$ cat src/rtl/eship_formation_if.sv
// ---------------------------------------------------------------------------
// eship_formation_if
// Bundle of the signals that run between the fleet formation controller,
// the four eship_row instances and the top-level game FSM.
//   slave  : the formation controller (takes frame/game/row status,
//            drives row offsets and wave status)
//   master : the environment that drives the controller
// Signals:
//   frame_clk            ~60 Hz frame strobe (asynchronous to Clk)
//   play                 game in play; low pauses the march
//   done                 synchronous restart of the formation
//   score_row0..3        ships destroyed per row (0..6)
//   laser_hit_row0..3    per-row laser hit level
//   gameover_row0..3     per-row "ship reached the player"
//   y_offset0..3         per-row vertical offset
//   total_score          registered sum of the row scores
//   wave_cleared         high in CLEARED
//   enemies_won          high in LOST
//   fstate               IDLE=0, MARCH=1, CLEARED=2, LOST=3
// ---------------------------------------------------------------------------
interface eship_formation_if;
    logic       frame_clk;
    logic       play;
    logic       done;
    logic [4:0] score_row0;
    logic [4:0] score_row1;
    logic [4:0] score_row2;
    logic [4:0] score_row3;
    logic       laser_hit_row0;
    logic       laser_hit_row1;
    logic       laser_hit_row2;
    logic       laser_hit_row3;
    logic       gameover_row0;
    logic       gameover_row1;
    logic       gameover_row2;
    logic       gameover_row3;
    logic [9:0] y_offset0;
    logic [9:0] y_offset1;
    logic [9:0] y_offset2;
    logic [9:0] y_offset3;
    logic [7:0] total_score;
    logic       wave_cleared;
    logic       enemies_won;
    logic [1:0] fstate;

    modport slave (
        input  frame_clk, play, done,
        input  score_row0, score_row1, score_row2, score_row3,
        input  laser_hit_row0, laser_hit_row1, laser_hit_row2, laser_hit_row3,
        input  gameover_row0, gameover_row1, gameover_row2, gameover_row3,
        output y_offset0, y_offset1, y_offset2, y_offset3,
        output total_score, wave_cleared, enemies_won, fstate
    );

    modport master (
        output frame_clk, play, done,
        output score_row0, score_row1, score_row2, score_row3,
        output laser_hit_row0, laser_hit_row1, laser_hit_row2, laser_hit_row3,
        output gameover_row0, gameover_row1, gameover_row2, gameover_row3,
        input  y_offset0, y_offset1, y_offset2, y_offset3,
        input  total_score, wave_cleared, enemies_won, fstate
    );
endinterface

$ cat src/rtl/eship_formation.sv
// ---------------------------------------------------------------------------
// eship_formation
// Enemy fleet formation controller. Paces the fleet's descent from the frame
// strobe, speeds the march up on every laser hit, tallies the wave score and
// declares the wave cleared or lost.
// Ports:
//   Clk    : system clock (the only clock)
//   Reset  : asynchronous, active-low reset
//   fif    : eship_formation_if.slave (frame strobe, game control, row
//            status in; row offsets, score and wave status out)
// ---------------------------------------------------------------------------
module eship_formation #(
    parameter int START_Y     = 40,
    parameter int ROW_SPACING = 40,
    parameter int STEP_PX     = 8,
    parameter int STEP_FRAMES = 30,
    parameter int MIN_FRAMES  = 6,
    parameter int FLOOR_Y     = 400,
    parameter int SHIPS_TOTAL = 24
) (
    input  logic               Clk,
    input  logic               Reset,
    eship_formation_if.slave   fif
);

    typedef enum logic [1:0] {
        S_IDLE    = 2'd0,
        S_MARCH   = 2'd1,
        S_CLEARED = 2'd2,
        S_LOST    = 2'd3
    } fstate_t;

    localparam logic [9:0]  START_Y_C     = 10'(START_Y);
    localparam logic [9:0]  STEP_PX_C     = 10'(STEP_PX);
    localparam logic [5:0]  STEP_FRAMES_C = 6'(STEP_FRAMES);
    localparam logic [5:0]  MIN_FRAMES_C  = 6'(MIN_FRAMES);
    localparam logic [10:0] BOTTOM_OFS_C  = 11'(3 * ROW_SPACING);
    localparam logic [10:0] FLOOR_Y_C     = 11'(FLOOR_Y);
    localparam logic [7:0]  SHIPS_TOTAL_C = 8'(SHIPS_TOTAL);
    localparam logic [9:0]  SPACING_C     = 10'(ROW_SPACING);

    fstate_t    state_q, state_d;
    logic [9:0] base_y_q, base_y_d;
    logic [5:0] frame_cnt_q, frame_cnt_d;
    logic [5:0] step_frames_q, step_frames_d;
    logic [7:0] total_score_q, total_score_d;

    // frame strobe synchronizer, edge history and registered tick
    logic fs1_q, fs2_q, fs3_q, tick_q, tick_d;
    // laser hit OR, edge history and registered hit pulse
    logic lh_q, lh_prev_q, hit_q, hit_d;

    logic [10:0] bottom_y;
    logic        lost_cond;
    logic        clear_cond;

    always_comb begin
        tick_d = fs2_q & ~fs3_q;
        hit_d  = lh_q & ~lh_prev_q;
    end

    // 11 bits so the bottom-row comparison cannot wrap
    assign bottom_y   = {1'b0, base_y_q} + BOTTOM_OFS_C;
    assign lost_cond  = fif.gameover_row0 | fif.gameover_row1 |
                        fif.gameover_row2 | fif.gameover_row3 |
                        (bottom_y >= FLOOR_Y_C);
    assign clear_cond = (total_score_q >= SHIPS_TOTAL_C);

    always_ff @(posedge Clk or negedge Reset) begin
        if (!Reset) begin
            fs1_q         <= 1'b0;
            fs2_q         <= 1'b0;
            fs3_q         <= 1'b0;
            tick_q        <= 1'b0;
            lh_q          <= 1'b0;
            lh_prev_q     <= 1'b0;
            hit_q         <= 1'b0;
            state_q       <= S_IDLE;
            base_y_q      <= START_Y_C;
            frame_cnt_q   <= 6'd0;
            step_frames_q <= STEP_FRAMES_C;
            total_score_q <= 8'd0;
        end else begin
            fs1_q         <= fif.frame_clk;
            fs2_q         <= fs1_q;
            fs3_q         <= fs2_q;
            tick_q        <= tick_d;
            lh_q          <= fif.laser_hit_row0 | fif.laser_hit_row1 |
                             fif.laser_hit_row2 | fif.laser_hit_row3;
            lh_prev_q     <= lh_q;
            hit_q         <= hit_d;
            state_q       <= state_d;
            base_y_q      <= base_y_d;
            frame_cnt_q   <= frame_cnt_d;
            step_frames_q <= step_frames_d;
            total_score_q <= total_score_d;
        end
    end

    always_comb begin
        state_d       = state_q;
        base_y_d      = base_y_q;
        frame_cnt_d   = frame_cnt_q;
        step_frames_d = step_frames_q;
        total_score_d = 8'(fif.score_row0) + 8'(fif.score_row1) +
                        8'(fif.score_row2) + 8'(fif.score_row3);

        if (fif.done) begin
            state_d       = S_IDLE;
            base_y_d      = START_Y_C;
            frame_cnt_d   = 6'd0;
            step_frames_d = STEP_FRAMES_C;
        end else begin
            case (state_q)
                S_IDLE: begin
                    if (fif.play) state_d = S_MARCH;
                end
                S_MARCH: begin
                    // play low freezes everything, exits included
                    if (fif.play) begin
                        if (lost_cond) begin
                            state_d = S_LOST;
                        end else if (clear_cond) begin
                            state_d = S_CLEARED;
                        end else begin
                            // >= rather than == so a hit that shrinks
                            // step_frames below frame_cnt still steps
                            if (tick_q) begin
                                if (frame_cnt_q >= step_frames_q - 6'd1) begin
                                    frame_cnt_d = 6'd0;
                                    base_y_d    = base_y_q + STEP_PX_C;
                                end else begin
                                    frame_cnt_d = frame_cnt_q + 6'd1;
                                end
                            end
                            if (hit_q) begin
                                if (step_frames_q >= MIN_FRAMES_C + 6'd2)
                                    step_frames_d = step_frames_q - 6'd2;
                                else
                                    step_frames_d = MIN_FRAMES_C;
                            end
                        end
                    end
                end
                default: ;  // CLEARED / LOST hold until done or reset
            endcase
        end
    end

    assign fif.y_offset0    = base_y_q;
    assign fif.y_offset1    = base_y_q + SPACING_C;
    assign fif.y_offset2    = base_y_q + (SPACING_C << 1);
    assign fif.y_offset3    = base_y_q + 10'(3 * ROW_SPACING);
    assign fif.total_score  = total_score_q;
    assign fif.wave_cleared = (state_q == S_CLEARED);
    assign fif.enemies_won  = (state_q == S_LOST);
    assign fif.fstate       = state_q;

endmodule
$ cat src/flat_wrapper.sv
// flat-port wrapper written by rule: the top's interface ports become plain ports
module eship_formation_flat 
#(
    parameter int START_Y     = 40,
    parameter int ROW_SPACING = 40,
    parameter int STEP_PX     = 8,
    parameter int STEP_FRAMES = 30,
    parameter int MIN_FRAMES  = 6,
    parameter int FLOOR_Y     = 400,
    parameter int SHIPS_TOTAL = 24
)
  (Clk, Reset, fif_frame_clk, fif_play, fif_done, fif_score_row0, fif_score_row1, fif_score_row2, fif_score_row3, fif_laser_hit_row0, fif_laser_hit_row1, fif_laser_hit_row2, fif_laser_hit_row3, fif_gameover_row0, fif_gameover_row1, fif_gameover_row2, fif_gameover_row3, fif_y_offset0, fif_y_offset1, fif_y_offset2, fif_y_offset3, fif_total_score, fif_wave_cleared, fif_enemies_won, fif_fstate);
  eship_formation_if fif_i ();
  input  logic Clk;
  input  logic Reset;
  input wire logic [$bits(fif_i.frame_clk)-1:0] fif_frame_clk;
  input wire logic [$bits(fif_i.play)-1:0] fif_play;
  input wire logic [$bits(fif_i.done)-1:0] fif_done;
  input wire logic [$bits(fif_i.score_row0)-1:0] fif_score_row0;
  input wire logic [$bits(fif_i.score_row1)-1:0] fif_score_row1;
  input wire logic [$bits(fif_i.score_row2)-1:0] fif_score_row2;
  input wire logic [$bits(fif_i.score_row3)-1:0] fif_score_row3;
  input wire logic [$bits(fif_i.laser_hit_row0)-1:0] fif_laser_hit_row0;
  input wire logic [$bits(fif_i.laser_hit_row1)-1:0] fif_laser_hit_row1;
  input wire logic [$bits(fif_i.laser_hit_row2)-1:0] fif_laser_hit_row2;
  input wire logic [$bits(fif_i.laser_hit_row3)-1:0] fif_laser_hit_row3;
  input wire logic [$bits(fif_i.gameover_row0)-1:0] fif_gameover_row0;
  input wire logic [$bits(fif_i.gameover_row1)-1:0] fif_gameover_row1;
  input wire logic [$bits(fif_i.gameover_row2)-1:0] fif_gameover_row2;
  input wire logic [$bits(fif_i.gameover_row3)-1:0] fif_gameover_row3;
  output wire logic [$bits(fif_i.y_offset0)-1:0] fif_y_offset0;
  output wire logic [$bits(fif_i.y_offset1)-1:0] fif_y_offset1;
  output wire logic [$bits(fif_i.y_offset2)-1:0] fif_y_offset2;
  output wire logic [$bits(fif_i.y_offset3)-1:0] fif_y_offset3;
  output wire logic [$bits(fif_i.total_score)-1:0] fif_total_score;
  output wire logic [$bits(fif_i.wave_cleared)-1:0] fif_wave_cleared;
  output wire logic [$bits(fif_i.enemies_won)-1:0] fif_enemies_won;
  output wire logic [$bits(fif_i.fstate)-1:0] fif_fstate;
  assign fif_i.frame_clk = fif_frame_clk;
  assign fif_i.play = fif_play;
  assign fif_i.done = fif_done;
  assign fif_i.score_row0 = fif_score_row0;
  assign fif_i.score_row1 = fif_score_row1;
  assign fif_i.score_row2 = fif_score_row2;
  assign fif_i.score_row3 = fif_score_row3;
  assign fif_i.laser_hit_row0 = fif_laser_hit_row0;
  assign fif_i.laser_hit_row1 = fif_laser_hit_row1;
  assign fif_i.laser_hit_row2 = fif_laser_hit_row2;
  assign fif_i.laser_hit_row3 = fif_laser_hit_row3;
  assign fif_i.gameover_row0 = fif_gameover_row0;
  assign fif_i.gameover_row1 = fif_gameover_row1;
  assign fif_i.gameover_row2 = fif_gameover_row2;
  assign fif_i.gameover_row3 = fif_gameover_row3;
  assign fif_y_offset0 = fif_i.y_offset0;
  assign fif_y_offset1 = fif_i.y_offset1;
  assign fif_y_offset2 = fif_i.y_offset2;
  assign fif_y_offset3 = fif_i.y_offset3;
  assign fif_total_score = fif_i.total_score;
  assign fif_wave_cleared = fif_i.wave_cleared;
  assign fif_enemies_won = fif_i.enemies_won;
  assign fif_fstate = fif_i.fstate;
  eship_formation #(.START_Y(START_Y), .ROW_SPACING(ROW_SPACING), .STEP_PX(STEP_PX), .STEP_FRAMES(STEP_FRAMES), .MIN_FRAMES(MIN_FRAMES), .FLOOR_Y(FLOOR_Y), .SHIPS_TOTAL(SHIPS_TOTAL)) u_core (.Clk(Clk), .Reset(Reset), .fif(fif_i));
endmodule
$ cat config.mk
export PLATFORM = asap7
export DESIGN_NAME = eship_formation_flat
export DESIGN_NICKNAME = d
export VERILOG_FILES = /design/src/rtl/eship_formation_if.sv /design/src/rtl/eship_formation.sv /design/src/flat_wrapper.sv
export SDC_FILE = /design/constraint.sdc
export NUM_CORES = 1
export LEC_CHECK = 0
export BUFFER_PORTS_ARGS = -buffer_cell BUFx4_ASAP7_75t_R
export CAP_MARGIN = 20
export CORE_MARGIN = 0.5
export CORE_UTILIZATION = 43
export CORNER = TC
export CTS_BUF_LIST = BUFx4_ASAP7_75t_R BUFx8_ASAP7_75t_R
export CTS_CLUSTER_DIAMETER = 30
export DETAILED_ROUTE_END_ITERATION = 12
export PLACE_DENSITY_LB_ADDON = 0.15
export SYNTH_ARGS = -nofsm -noshare
export SYNTH_HDL_FRONTEND = slang
export SYNTH_SLANG_ARGS = --single-unit
export TNS_END_PERCENT = 50
$ cat constraint.sdc
# times in ps, capacitances in fF
create_clock -name Clk -period 470 [get_ports Clk]
set_input_delay 47 -clock Clk [delete_from_list [all_inputs] [get_ports Clk]]
set_output_delay 47 -clock Clk [all_outputs]
set_load 1 [all_outputs]
==> flow_metrics.py, run 1 <==
metrics = {
    "worst_setup_path": {
        "r2r_slack_ps": 137,
        "cp-start-kind": "input port",
        "worstSetupPathType": "in -> reg",
        "timing.rr.end": "u_core.frame_cnt_q[3]$_DFFE_PN0P_",
        "cp.required_ps": 508,
        "critPathMaxFanout": 2,
        "rr_startpoint": "u_core.fif.y_offset0[3]$_DFFE_PN1P_",
        "reg2regPathDepth": 6,
        "end_kind": "register",
        "arrival_ps": 431,
    },
    "floorplan": {
        "start_util_pct": 44.2,
        "num_rows": 34,
        "die_w_um": 10.4,
        "num_io_pins": 85,
        "coreArea_sq_um": 85.3,
        "dieHeight_um": 10.4,
        "dieArea_sq_um": 107,
    },
    "drt": {
        "postRouteAntennaNets": 0,
        "wl_m2_um": 226,
        "num_vias": 2630,
        "wl_m4_um": 44,
        "avgRoutedWirePerCell_um": 1.37,
        "drt-pass1-iter-count": 3,
        "drt_iter0_drc": 52,
        "drt-total-wl_um": 609,
        "routed.top_layer": "M5",
        "vias_per_cell": 5.90,
        "wl_m3_um": 309,
        "drc_errors": 0,
    },
    "worst_hold_path": {
        "hp-class": "in -> async",
    },
    "global_route": {
        "grt_usage_pct": 7.40,
        "grt_pass1_vias": 2658,
        "grt_pass1_wl_um": 1080,
        "grt_max_degree": 35,
        "overflow": 0,
    },
    "layout": {
        "area_growth_syn_to_layout_pct": 25.4,
        "drive_gt1_share_pct": 42.9,
        "diodes": 0,
        "layout.nets": 418,
        "final_common_cell": "BUFx4",
        "layout_common_cells": "76 x BUFx4, 47 x INVx1, 34 x DFFASRHQNx1, 34 x TIEHIx1, 21 x XNOR2x2",
        "instances_no_fill": 446,
    },
    "place": {
        "place.port_buffers": 71,
        "gp_congestion": 0.557,
        "dp_cells": 437,
        "post-dp-hpwl_um": 503,
    },
    "cts": {
        "clk_latency_ps": 55,
        "cts_root_buf": "BUFx4",
        "cts_sinks": 34,
        "cts_setup_buffers": 0,
        "cts_buffers": 5,
        "cts_resized": 0,
        "cts.htree.levels": 2,
        "cts_tree": "built",
        "cts.clk_slew.worst_paths_ps": 22,
        "clock_path_buffers": 2,
    },
    "sta": {
        "finalCriticalPeriod_ps": 393,
        "finalHoldViolations": 0,
        "tns_ps": 0,
        "maxSlewHeadroom_pct": 71.4,
        "period_share_pct": 83.6,
        "rsz0062_at_grt": "no",
        "finalSetupViolCount": 0,
        "finClkSkew_ps": 3.57,
        "hold_slack_ps": 5.30,
        "slew_viol_final": 0,
        "fmax_mhz": 2540,
        "tightest_slew_ps": 91.4,
    },
    "flow_run": {
        "drv_cap": 0,
    },
    "pwr": {
        "p_int_uw": 169,
        "ir_worst_vdd_mv": 1.76,
        "power_switching_uw": 79.7,
        "combinationalPowerShare_pct": 42.0,
        "p_leak_nw": 39.3,
        "clkPwrFrac_pct": 23.2,
        "power_frac_seq_pct": 34.8,
        "swShare_pct": 32.0,
        "p_per_area_mw_per_mm2": 5270,
        "p_total_uw": 249,
    },
    "synthesis": {
        "synth_cells": 279,
        "synth-seq-area-share_pct": 34.2,
        "syn_area_per_cell_sq_um": 0.135,
        "ys_seq_elements": 34,
        "synth-warning-count": 1,
        "syn_area_sq_um": 37.7,
        "synthDistinctLibCells": 42,
    },
    "status": {
        "status": "finished, final reports clean",
    },
}
==> synth_stat cells <==
master / number / share of area [%]
NOR2x1: 10 / 2.3
BUFx3: 2 / 0.46
NAND3x1: 1 / 0.43
AND2x2: 17 / 3.9
AND5x1: 2 / 0.62
AO221x2: 1 / 0.43
MAJx2: 11 / 3.8
NAND2x1: 5 / 1.2
OR3x1: 10 / 2.3
OA21x2: 6 / 1.6
AOI21x1: 6 / 1.9
OR5x2: 1 / 0.35
XOR2x2: 6 / 2.6
OR3x2: 2 / 0.54
INVx1: 47 / 5.5
BUFx4: 1 / 0.27
AOI221x1: 1 / 0.54
BUFx2: 16 / 3.1
TIELOx1: 1 / 0.12
AO22x1: 3 / 1.0
AO221x1: 2 / 0.77
OA22x2: 1 / 0.39
AO21x2: 1 / 0.27
NOR3x1: 1 / 0.43
FAx1: 8 / 4.3
AO32x1: 2 / 0.62
OR4x1: 5 / 1.4
XNOR2x2: 21 / 8.9
OR2x2: 4 / 0.93
OAI22x1: 1 / 0.39
BUFx6f: 8 / 3.1
INVx3: 1 / 0.19
DFFASRHQNx1: 34 / 34
OAI21x1: 6 / 1.9
AND3x1: 8 / 1.9
OR2x4: 1 / 0.31
INVx2: 1 / 0.15
TIEHIx1: 1 / 0.12
AND4x1: 7 / 1.9
OA211x2: 7 / 2.2
AO21x1: 8 / 1.9
AOI211x1: 2 / 0.93
==> worst max-delay path, cell delays in order <==
cell and delay (ps):
BUFx4 20, AND2x2 24, FAx1 23, XOR2x2 40, XNOR2x2 36, FAx1 58
INVx1 20, FAx1 32, INVx1 16, MAJx2 25, MAJx2 24, XNOR2x2 35
XNOR2x2 28
==> final cells by class <==
type	count	area, sq um
clock buffer	6	0.685
clock inverter	2	0.146
fill	491	38.0
inverter	49	2.19
multi-input combinational	167	19.9
sequential	34	12.9
tap	68	1.98
tie	47	2.06
timing repair buffer	73	7.41
==> power by group through the flow <==
stage	Sequential, mW	Combinational [mW]	Clock, mW
floorplan	0.0854	0.0728	0
global placement	0.0887	0.104	0
detailed placement	0.0888	0.105	0
CTS	0.0868	0.106	0.0591
global route	0.0875	0.110	0.0614
finish	0.0866	0.105	0.0578
==> timing repair <==
action / 4_1_cts / 5_1_grt
setup endpoints to repair: 0 / 0
hold endpoints to repair: 1 / 0
hold buffers: 1 / 0
==> worst max path at each step <==
stage,start,endpoint
3_3_place_gp,fif_score_row0[0],u_core.fif.total_score[5]$_DFF_PN0_
2_1_floorplan,fif_score_row1[0],u_core.fif.total_score[5]$_DFF_PN0_
6_report,fif_score_row0[0],u_core.fif.total_score[5]$_DFF_PN0_
3_5_place_dp,fif_score_row0[0],u_core.fif.total_score[5]$_DFF_PN0_
5_1_grt,fif_score_row0[0],u_core.fif.total_score[5]$_DFF_PN0_
4_1_cts,fif_score_row0[0],u_core.fif.total_score[5]$_DFF_PN0_
==> metrics by stage <==
step / instance area, sq um / util [%] / setup WS (ps)
floorplan: 39.7 / - / 50.1
global placement: 46.4 / 54.4 / 22.0
detailed placement: 46.4 / 54.4 / 16.2
CTS: 47.3 / 55.4 / 74.3
global route: 47.3 / 55.4 / 57.9
finish: 47.3 / 55.4 / 76.9
==> state kept, by name, indices dropped and copies added (netlist names) <==
name	cells
u_core.fif.fstate	2
u_core.fif.total_score	7
u_core.fif.y_offset0	7
u_core.frame_cnt_q	6
u_core.fs1_q	1
u_core.fs2_q	1
u_core.fs3_q	1
u_core.hit_q	1
u_core.lh_prev_q	1
u_core.lh_q	1
u_core.step_frames_q	5
u_core.tick_q	1
==> metal layers <==
metal / global-route usage (%) / vias up
M1: - / 1030
M2: 15.1 / 1414
M3: 15.6 / 132
M4: 2.68 / 54
M5: 2.55 / 0
M6: 0 / 0
M7: 0 / -
==> cells by family (layout without fill, tap and decap cells) <==
logic type               count (synthesis)  after routing  synth area share, %
AND/OR/NAND/NOR                         74             74                 18.5
adder cells (fa/ha/maj)                 19             19                 8.16
XOR/XNOR                                27             27                 11.5
AO/OA/AOI/OAI                           47             47                 14.7
other                                    2             47                0.232
buffers and inverters                   76            130                 12.7
flip-flops                              34             34                 34.2
(Power assumes the default switching activity.)
==> inputs of run 2 (changes only) <==
==> constraint.sdc (replaced) <==
# times in ps, capacitances in fF
create_clock -name Clk -period 340 [get_ports Clk]
set_input_delay 34 -clock Clk [delete_from_list [all_inputs] [get_ports Clk]]
set_output_delay 34 -clock Clk [all_outputs]
set_load 1 [all_outputs]
==> run 2 against run 1 <==
  * Hold slack worse by 1.8 ps
  * Sequential share of layout area is 1.3 points lower
  * Final area is 4.8% higher
  * Cell count is 5.4% higher
  * Largest cell class unchanged
  * Highest routed layer unchanged
==> flow_metrics.py, run 2 (synthesis results as in run 1) <==
metrics = {
    "status": {
        "status": "finished, final reports clean",
    },
    "cts": {
        "cts_sinks": 34,
        "cts.htree.levels": 2,
        "clk_latency_ps": 56,
        "cts_tree": "built",
        "clock_path_buffers": 2,
        "cts_root_buf": "BUFx4",
        "cts_buffers": 5,
        "cts.clk_slew.worst_paths_ps": 23,
    },
    "worst_setup_path": {
        "cp-start-kind": "input port",
        "worstPathCellList": "BUFx12f, AND2x4, FAx1, XOR2x2, XNOR2x2, FAx1, INVx1, FAx1, BUFx3, FAx1, BUFx3, MAJx2, MAJx2",
        "max_stage_delay_ps": 45,
        "worstSetupStartpoint": "fif_score_row0[0]",
        "critPathBufInv": 4,
        "end_kind": "register",
        "slowest_stage": "FAx1",
        "reg2regPathDepth": 6,
        "timing.rr.end": "u_core.fif.y_offset0[7]$_DFFE_PN0P_",
        "arrival_ps": 376,
        "critPathMostFrequentCell": "FAx1",
        "cp.required_ps": 379,
        "cp_top_family": "adder cells",
        "worstSetupPathType": "in -> reg",
        "critPathMaxFanout": 2,
        "rr_startpoint": "u_core.step_frames_q[4]$_DFFE_PN1P_",
        "r2r_slack_ps": 28,
    },
    "worst_hold_path": {
        "hp-class": "in -> async",
    },
    "layout": {
        "drive_gt1_share_pct": 46.5,
        "final_common_cell": "BUFx4",
        "post-route-util_pct": 58.1,
        "area_growth_syn_to_layout_pct": 31.5,
        "diodes": 0,
        "layout.nets": 442,
        "instances_no_fill": 470,
        "final_area_sq_um": 49.5,
        "layout_common_cells": "74 x BUFx4, 46 x INVx1, 34 x DFFASRHQNx1, 34 x TIEHIx1, 23 x BUFx3",
    },
    "global_route": {
        "grt_pass1_wl_um": 1130,
        "grt_usage_pct": 7.66,
        "grt_max_degree": 35,
        "grt_pass1_vias": 2771,
        "overflow": 0,
    },
    "floorplan": {
        "start_util_pct": 44.2,
        "die_w_um": 10.4,
        "num_rows": 34,
        "coreArea_sq_um": 85.3,
        "dieArea_sq_um": 107,
        "dieHeight_um": 10.4,
        "num_io_pins": 85,
    },
    "place": {
        "placed_cell_area_sq_um": 48.0,
        "gp_congestion": 0.545,
        "dp_cells": 456,
        "place.port_buffers": 71,
        "post-dp-hpwl_um": 526,
    },
    "flow_run": {
        "drv_cap": 0,
    },
    "sta": {
        "slew_viol_final": 0,
        "fmax_mhz": 2970,
        "finalCriticalPeriod_ps": 337,
        "finalHoldViolations": 0,
        "period_share_pct": 99.0,
        "maxSlewHeadroom_pct": 71.7,
        "finClkSkew_ps": 4.42,
        "tightest_slew_ps": 90.6,
        "finalSetupViolCount": 0,
        "rsz0062_at_grt": "yes",
    },
    "pwr": {
        "p_leak_nw": 42.9,
        "p_per_area_mw_per_mm2": 7120,
        "ir_worst_vdd_mv": 2.74,
    },
    "drt": {
        "avgRoutedWirePerCell_um": 1.35,
        "vias_per_cell": 5.81,
        "drt-total-wl_um": 634,
        "postRouteAntennaNets": 0,
        "drc_errors": 0,
        "drt_iter0_drc": 93,
        "drt-pass1-iter-count": 3,
        "num_vias": 2729,
    },
}
==> run 2: worst max-delay path by stage <==
| stage | endpoint | slack, ps | depth (start not counted) |
|---|---|---|---|
| 2_1_floorplan | u_core.fif.total_score[5]$_DFF_PN0_ | -65 | 12 |
| 3_3_place_gp | u_core.fif.total_score[5]$_DFF_PN0_ | -77 | 13 |
| 3_5_place_dp | u_core.fif.total_score[5]$_DFF_PN0_ | -81 | 13 |
| 4_1_cts | u_core.fif.total_score[4]$_DFF_PN0_ | 0.3 | 12 |
| 5_1_grt | u_core.fif.total_score[6]$_DFF_PN0_ | -17 | 13 |
| 6_report | u_core.fif.total_score[6]$_DFF_PN0_ | 3 | 13 |
==> run 2: worst register-to-register path, stage delays in order (launching register included) <==
cell and delay (ps):
DFFASRHQNx1 87, AND4x1 44, XNOR2x2 40, NAND2x1 17
OA211x2 45, AND5x1 45, OR3x2 19
==> run 2: area by class of cell <==
class                      instances  area, sq um
fill                             513         35.7
multi-input combinational        167         20.0
sequential                        34         12.9
timing repair buffer              97         9.68
inverter                          49         2.20
tie                               47         2.06
tap                               68         1.98
clock buffer                       5        0.510
clock inverter                     3        0.248
==> run 2: where the power goes <==
part           total, mW  internal [mW]  leakage (nW)  switching (mW)
clock             0.0752         0.0306         0.878          0.0446
combinational      0.161         0.0970          36.2          0.0643
sequential         0.116          0.109          5.81         0.00711
==> run 2: per-stage QoR <==
stage	hold slack [ps]	power (mW)	setup slack [ps]	setup TNS, ps
6_report	3.53	0.353	3.31	0
3_3_place_gp	46.5	0.275	-76.7	-200
4_1_cts	5.60	0.356	0.277	0
3_5_place_dp	46.6	0.277	-81.3	-219
5_1_grt	5.34	0.367	-17.3	-46.6
2_1_floorplan	7.33	0.219	-65.3	-150
==> run 2: timing repair <==
item / in CTS / in global routing
cloned: 0 / 0
setup buffers: 3 / 0
endpoints found under the setup margin: 3 / 3
hold buffers: 3 / 0
pin swaps: 11 / 2
endpoints found under the hold margin: 29 / 0
gates resized for setup: 6 / 1
==> run 2: layer usage <==
metal | vias to the layer above | track usage, % | part of all wire [%] | wire, um
M7 | - | 0 | 0 | 0
M2 | 1450 | 16.0 | 36 | 231
M3 | 153 | 16.2 | 51 | 324
M4 | 48 | 2.72 | 7.3 | 46
M6 | 0 | 0 | 0 | 0
M5 | 0 | 2.36 | 5.0 | 32
M1 | 1078 | - | - | -
==> inputs of run 3 (changes only) <==
--- a/config.mk
+++ b/config.mk
@@ -13,6 +13,7 @@
 export CTS_BUF_LIST = BUFx4_ASAP7_75t_R BUFx8_ASAP7_75t_R
 export CTS_CLUSTER_DIAMETER = 30
 export DETAILED_ROUTE_END_ITERATION = 12
+export MAX_ROUTING_LAYER = M5
 export PLACE_DENSITY_LB_ADDON = 0.15
 export SYNTH_ARGS = -nofsm -noshare
 export SYNTH_HDL_FRONTEND = slang
==> run 3 against run 2 <==
  * The run now ends with negative setup slack unresolved
  * Sequential power about the same
  * Maximum frequency decreased by 1.1%
  * Register-to-register slack about the same
  * Critical path depth decreased by 1
  * Count of clock-buffer cells in the layout increased by 3
  * Combinational power about the same
  * Largest power group unchanged
==> flow_metrics.py, run 3 (synthesis results as in run 1) <==
metrics = {
    "status": {
        "status": "complete, but fails checks",
        "violations": "negative setup slack",
    },
    "pwr": {
        "p_total_uw": 376,
        "ir_worst_vdd_mv": 2.29,
        "p_per_area_mw_per_mm2": 7530,
        "p_leak_nw": 43.6,
    },
    "place": {
        "place.port_buffers": 71,
        "gp_congestion": 0.558,
        "post-dp-hpwl_um": 527,
        "pre_cts_ws_ps": -81.3,
    },
    "worst_setup_path": {
        "worstSetupPathType": "in -> reg",
        "end_kind": "register",
        "critPathMaxFanout": 2,
        "cp-start-kind": "input port",
        "r2r_slack_ps": 28,
        "cp.required_ps": 376,
        "reg2regPathDepth": 6,
        "arrival_ps": 377,
        "timing.rr.end": "u_core.fif.y_offset0[7]$_DFFE_PN0P_",
        "rr_startpoint": "u_core.fif.fstate[0]$_DFFE_PN0P_",
    },
    "floorplan": {
        "dieHeight_um": 10.4,
        "coreArea_sq_um": 85.3,
        "num_rows": 34,
        "dieArea_sq_um": 107,
        "num_io_pins": 85,
        "die_w_um": 10.4,
        "start_util_pct": 44.2,
    },
    "global_route": {
        "grt_pass1_vias": 2794,
        "grt_usage_pct": 10.2,
        "overflow": 0,
        "grt_max_degree": 35,
        "grt_pass1_wl_um": 1150,
    },
    "cts": {
        "cts_buffers": 5,
        "cts_tree": "built",
        "cts_sinks": 34,
        "cts_root_buf": "BUFx4",
        "cts.htree.levels": 2,
        "clk_latency_ps": 55,
        "cts.clk_slew.worst_paths_ps": 23,
        "clock_path_buffers": 2,
    },
    "sta": {
        "fmax_mhz": 2940,
        "slew_viol_final": 0,
        "worst_slack_ps": -0.469,
        "finalSetupViolCount": 1,
        "finalCriticalPeriod_ps": 340,
        "finClkSkew_ps": 3.13,
        "finalHoldViolations": 0,
        "period_share_pct": 100,
        "rsz0062_at_grt": "yes",
        "hold_slack_ps": 1.09,
        "maxSlewHeadroom_pct": 69.7,
        "tightest_slew_ps": 96.8,
    },
    "layout": {
        "fillerInstances": 514,
        "final_common_cell": "BUFx4",
        "layout_common_cells": "74 x BUFx4, 46 x INVx1, 34 x DFFASRHQNx1, 34 x TIEHIx1, 24 x BUFx3",
        "area_growth_syn_to_layout_pct": 32.5,
        "multi_input_area_sq_um": 20.0,
        "final-seq-area_sq_um": 12.9,
        "drive_gt1_share_pct": 46.5,
        "diodes": 0,
        "layout.nets": 442,
    },
    "drt": {
        "num_vias": 2755,
        "vias_per_cell": 5.86,
        "avgRoutedWirePerCell_um": 1.37,
        "drc_errors": 0,
        "drt_iter0_drc": 66,
        "drt-total-wl_um": 646,
        "postRouteAntennaNets": 0,
        "drt-pass1-iter-count": 4,
    },
    "worst_hold_path": {
        "whs_path_depth": 2,
        "min_to": "u_core.fs1_q$_DFF_PN0_",
        "hold_start": "fif_frame_clk",
        "hp-class": "in -> reg",
    },
    "flow_run": {
        "drv_cap": 0,
    },
}
-- run 3: cell types whose count changed in the layout (fill, tap and decap cells not counted), sizes merged --
| cell | delta |
|---|---|
| INV | -3 |
| BUF | +3 |
-- run 3: layout make-up --
cell class / instances / share of cell area, %
tap: 68 / 3.97
timing repair buffer: 97 / 19.6
inverter: 49 / 4.41
clock buffer: 8 / 2.07
tie: 47 / 4.12
multi-input combinational: 167 / 40.0
sequential: 34 / 25.8
-- run 3: worst max-delay path by stage --
stage,slack [ps],end,cells past startpoint,start
finish,-0.5,u_core.fif.total_score[4]$_DFF_PN0_,12,fif_score_row1[0]
global route,-12,u_core.fif.total_score[4]$_DFF_PN0_,12,fif_score_row1[0]
CTS,-2,u_core.fif.total_score[4]$_DFF_PN0_,12,fif_score_row0[0]
detailed placement,-81,u_core.fif.total_score[5]$_DFF_PN0_,13,fif_score_row0[0]
global placement,-77,u_core.fif.total_score[5]$_DFF_PN0_,13,fif_score_row0[0]
floorplan,-65,u_core.fif.total_score[5]$_DFF_PN0_,12,fif_score_row1[0]
-- run 3: report_power, final --
group	switching, mW	total, mW	internal, mW	leakage [nW]
Sequential	0.00706	0.116	0.109	5.81
Combinational	0.0651	0.163	0.0984	36.4
Clock	0.0407	0.0966	0.0559	1.31
-- run 3: timing repair --
action | CTS | global route
setup endpoints to repair | 3 | 3
pin swaps | 11 | 10
hold endpoints to repair | 29 | 0
gates resized for setup | 8 | 0
hold buffers | 2 | 0
setup buffers | 3 | 1
gates cloned | 0 | 0
-- run 3: per-stage QoR --
step	setup TNS, ps	std cells	util (%)	area, sq um
floorplan	-150	324	-	39.7
global placement	-200	456	56.3	48.0
detailed placement	-220	456	56.3	48.0
CTS	-1.56	469	58.5	49.9
global route	-34.0	470	58.6	50.0
finish	-0.469	470	58.6	50.0
-- run 3: critical path: stages --
cell	delay, ps
BUFx12f	12
AND2x4	19
FAx1	22
XOR2x2	39
XNOR2x2	37
FAx1	46
INVx1	19
FAx1	23
BUFx3	26
FAx1	29
XNOR2x2	42
XNOR2x2	28
-- run 3: layer usage --
layer  GRT usage, %  routed length [um]  vias to the layer above
M1                -                   -                     1079
M2             16.6                 236                     1463
M3             16.1                 329                      162
M4             3.09                  51                       51
M5             2.47                  29                        0
M6                -                   0                        0
M7                -                   0                        -
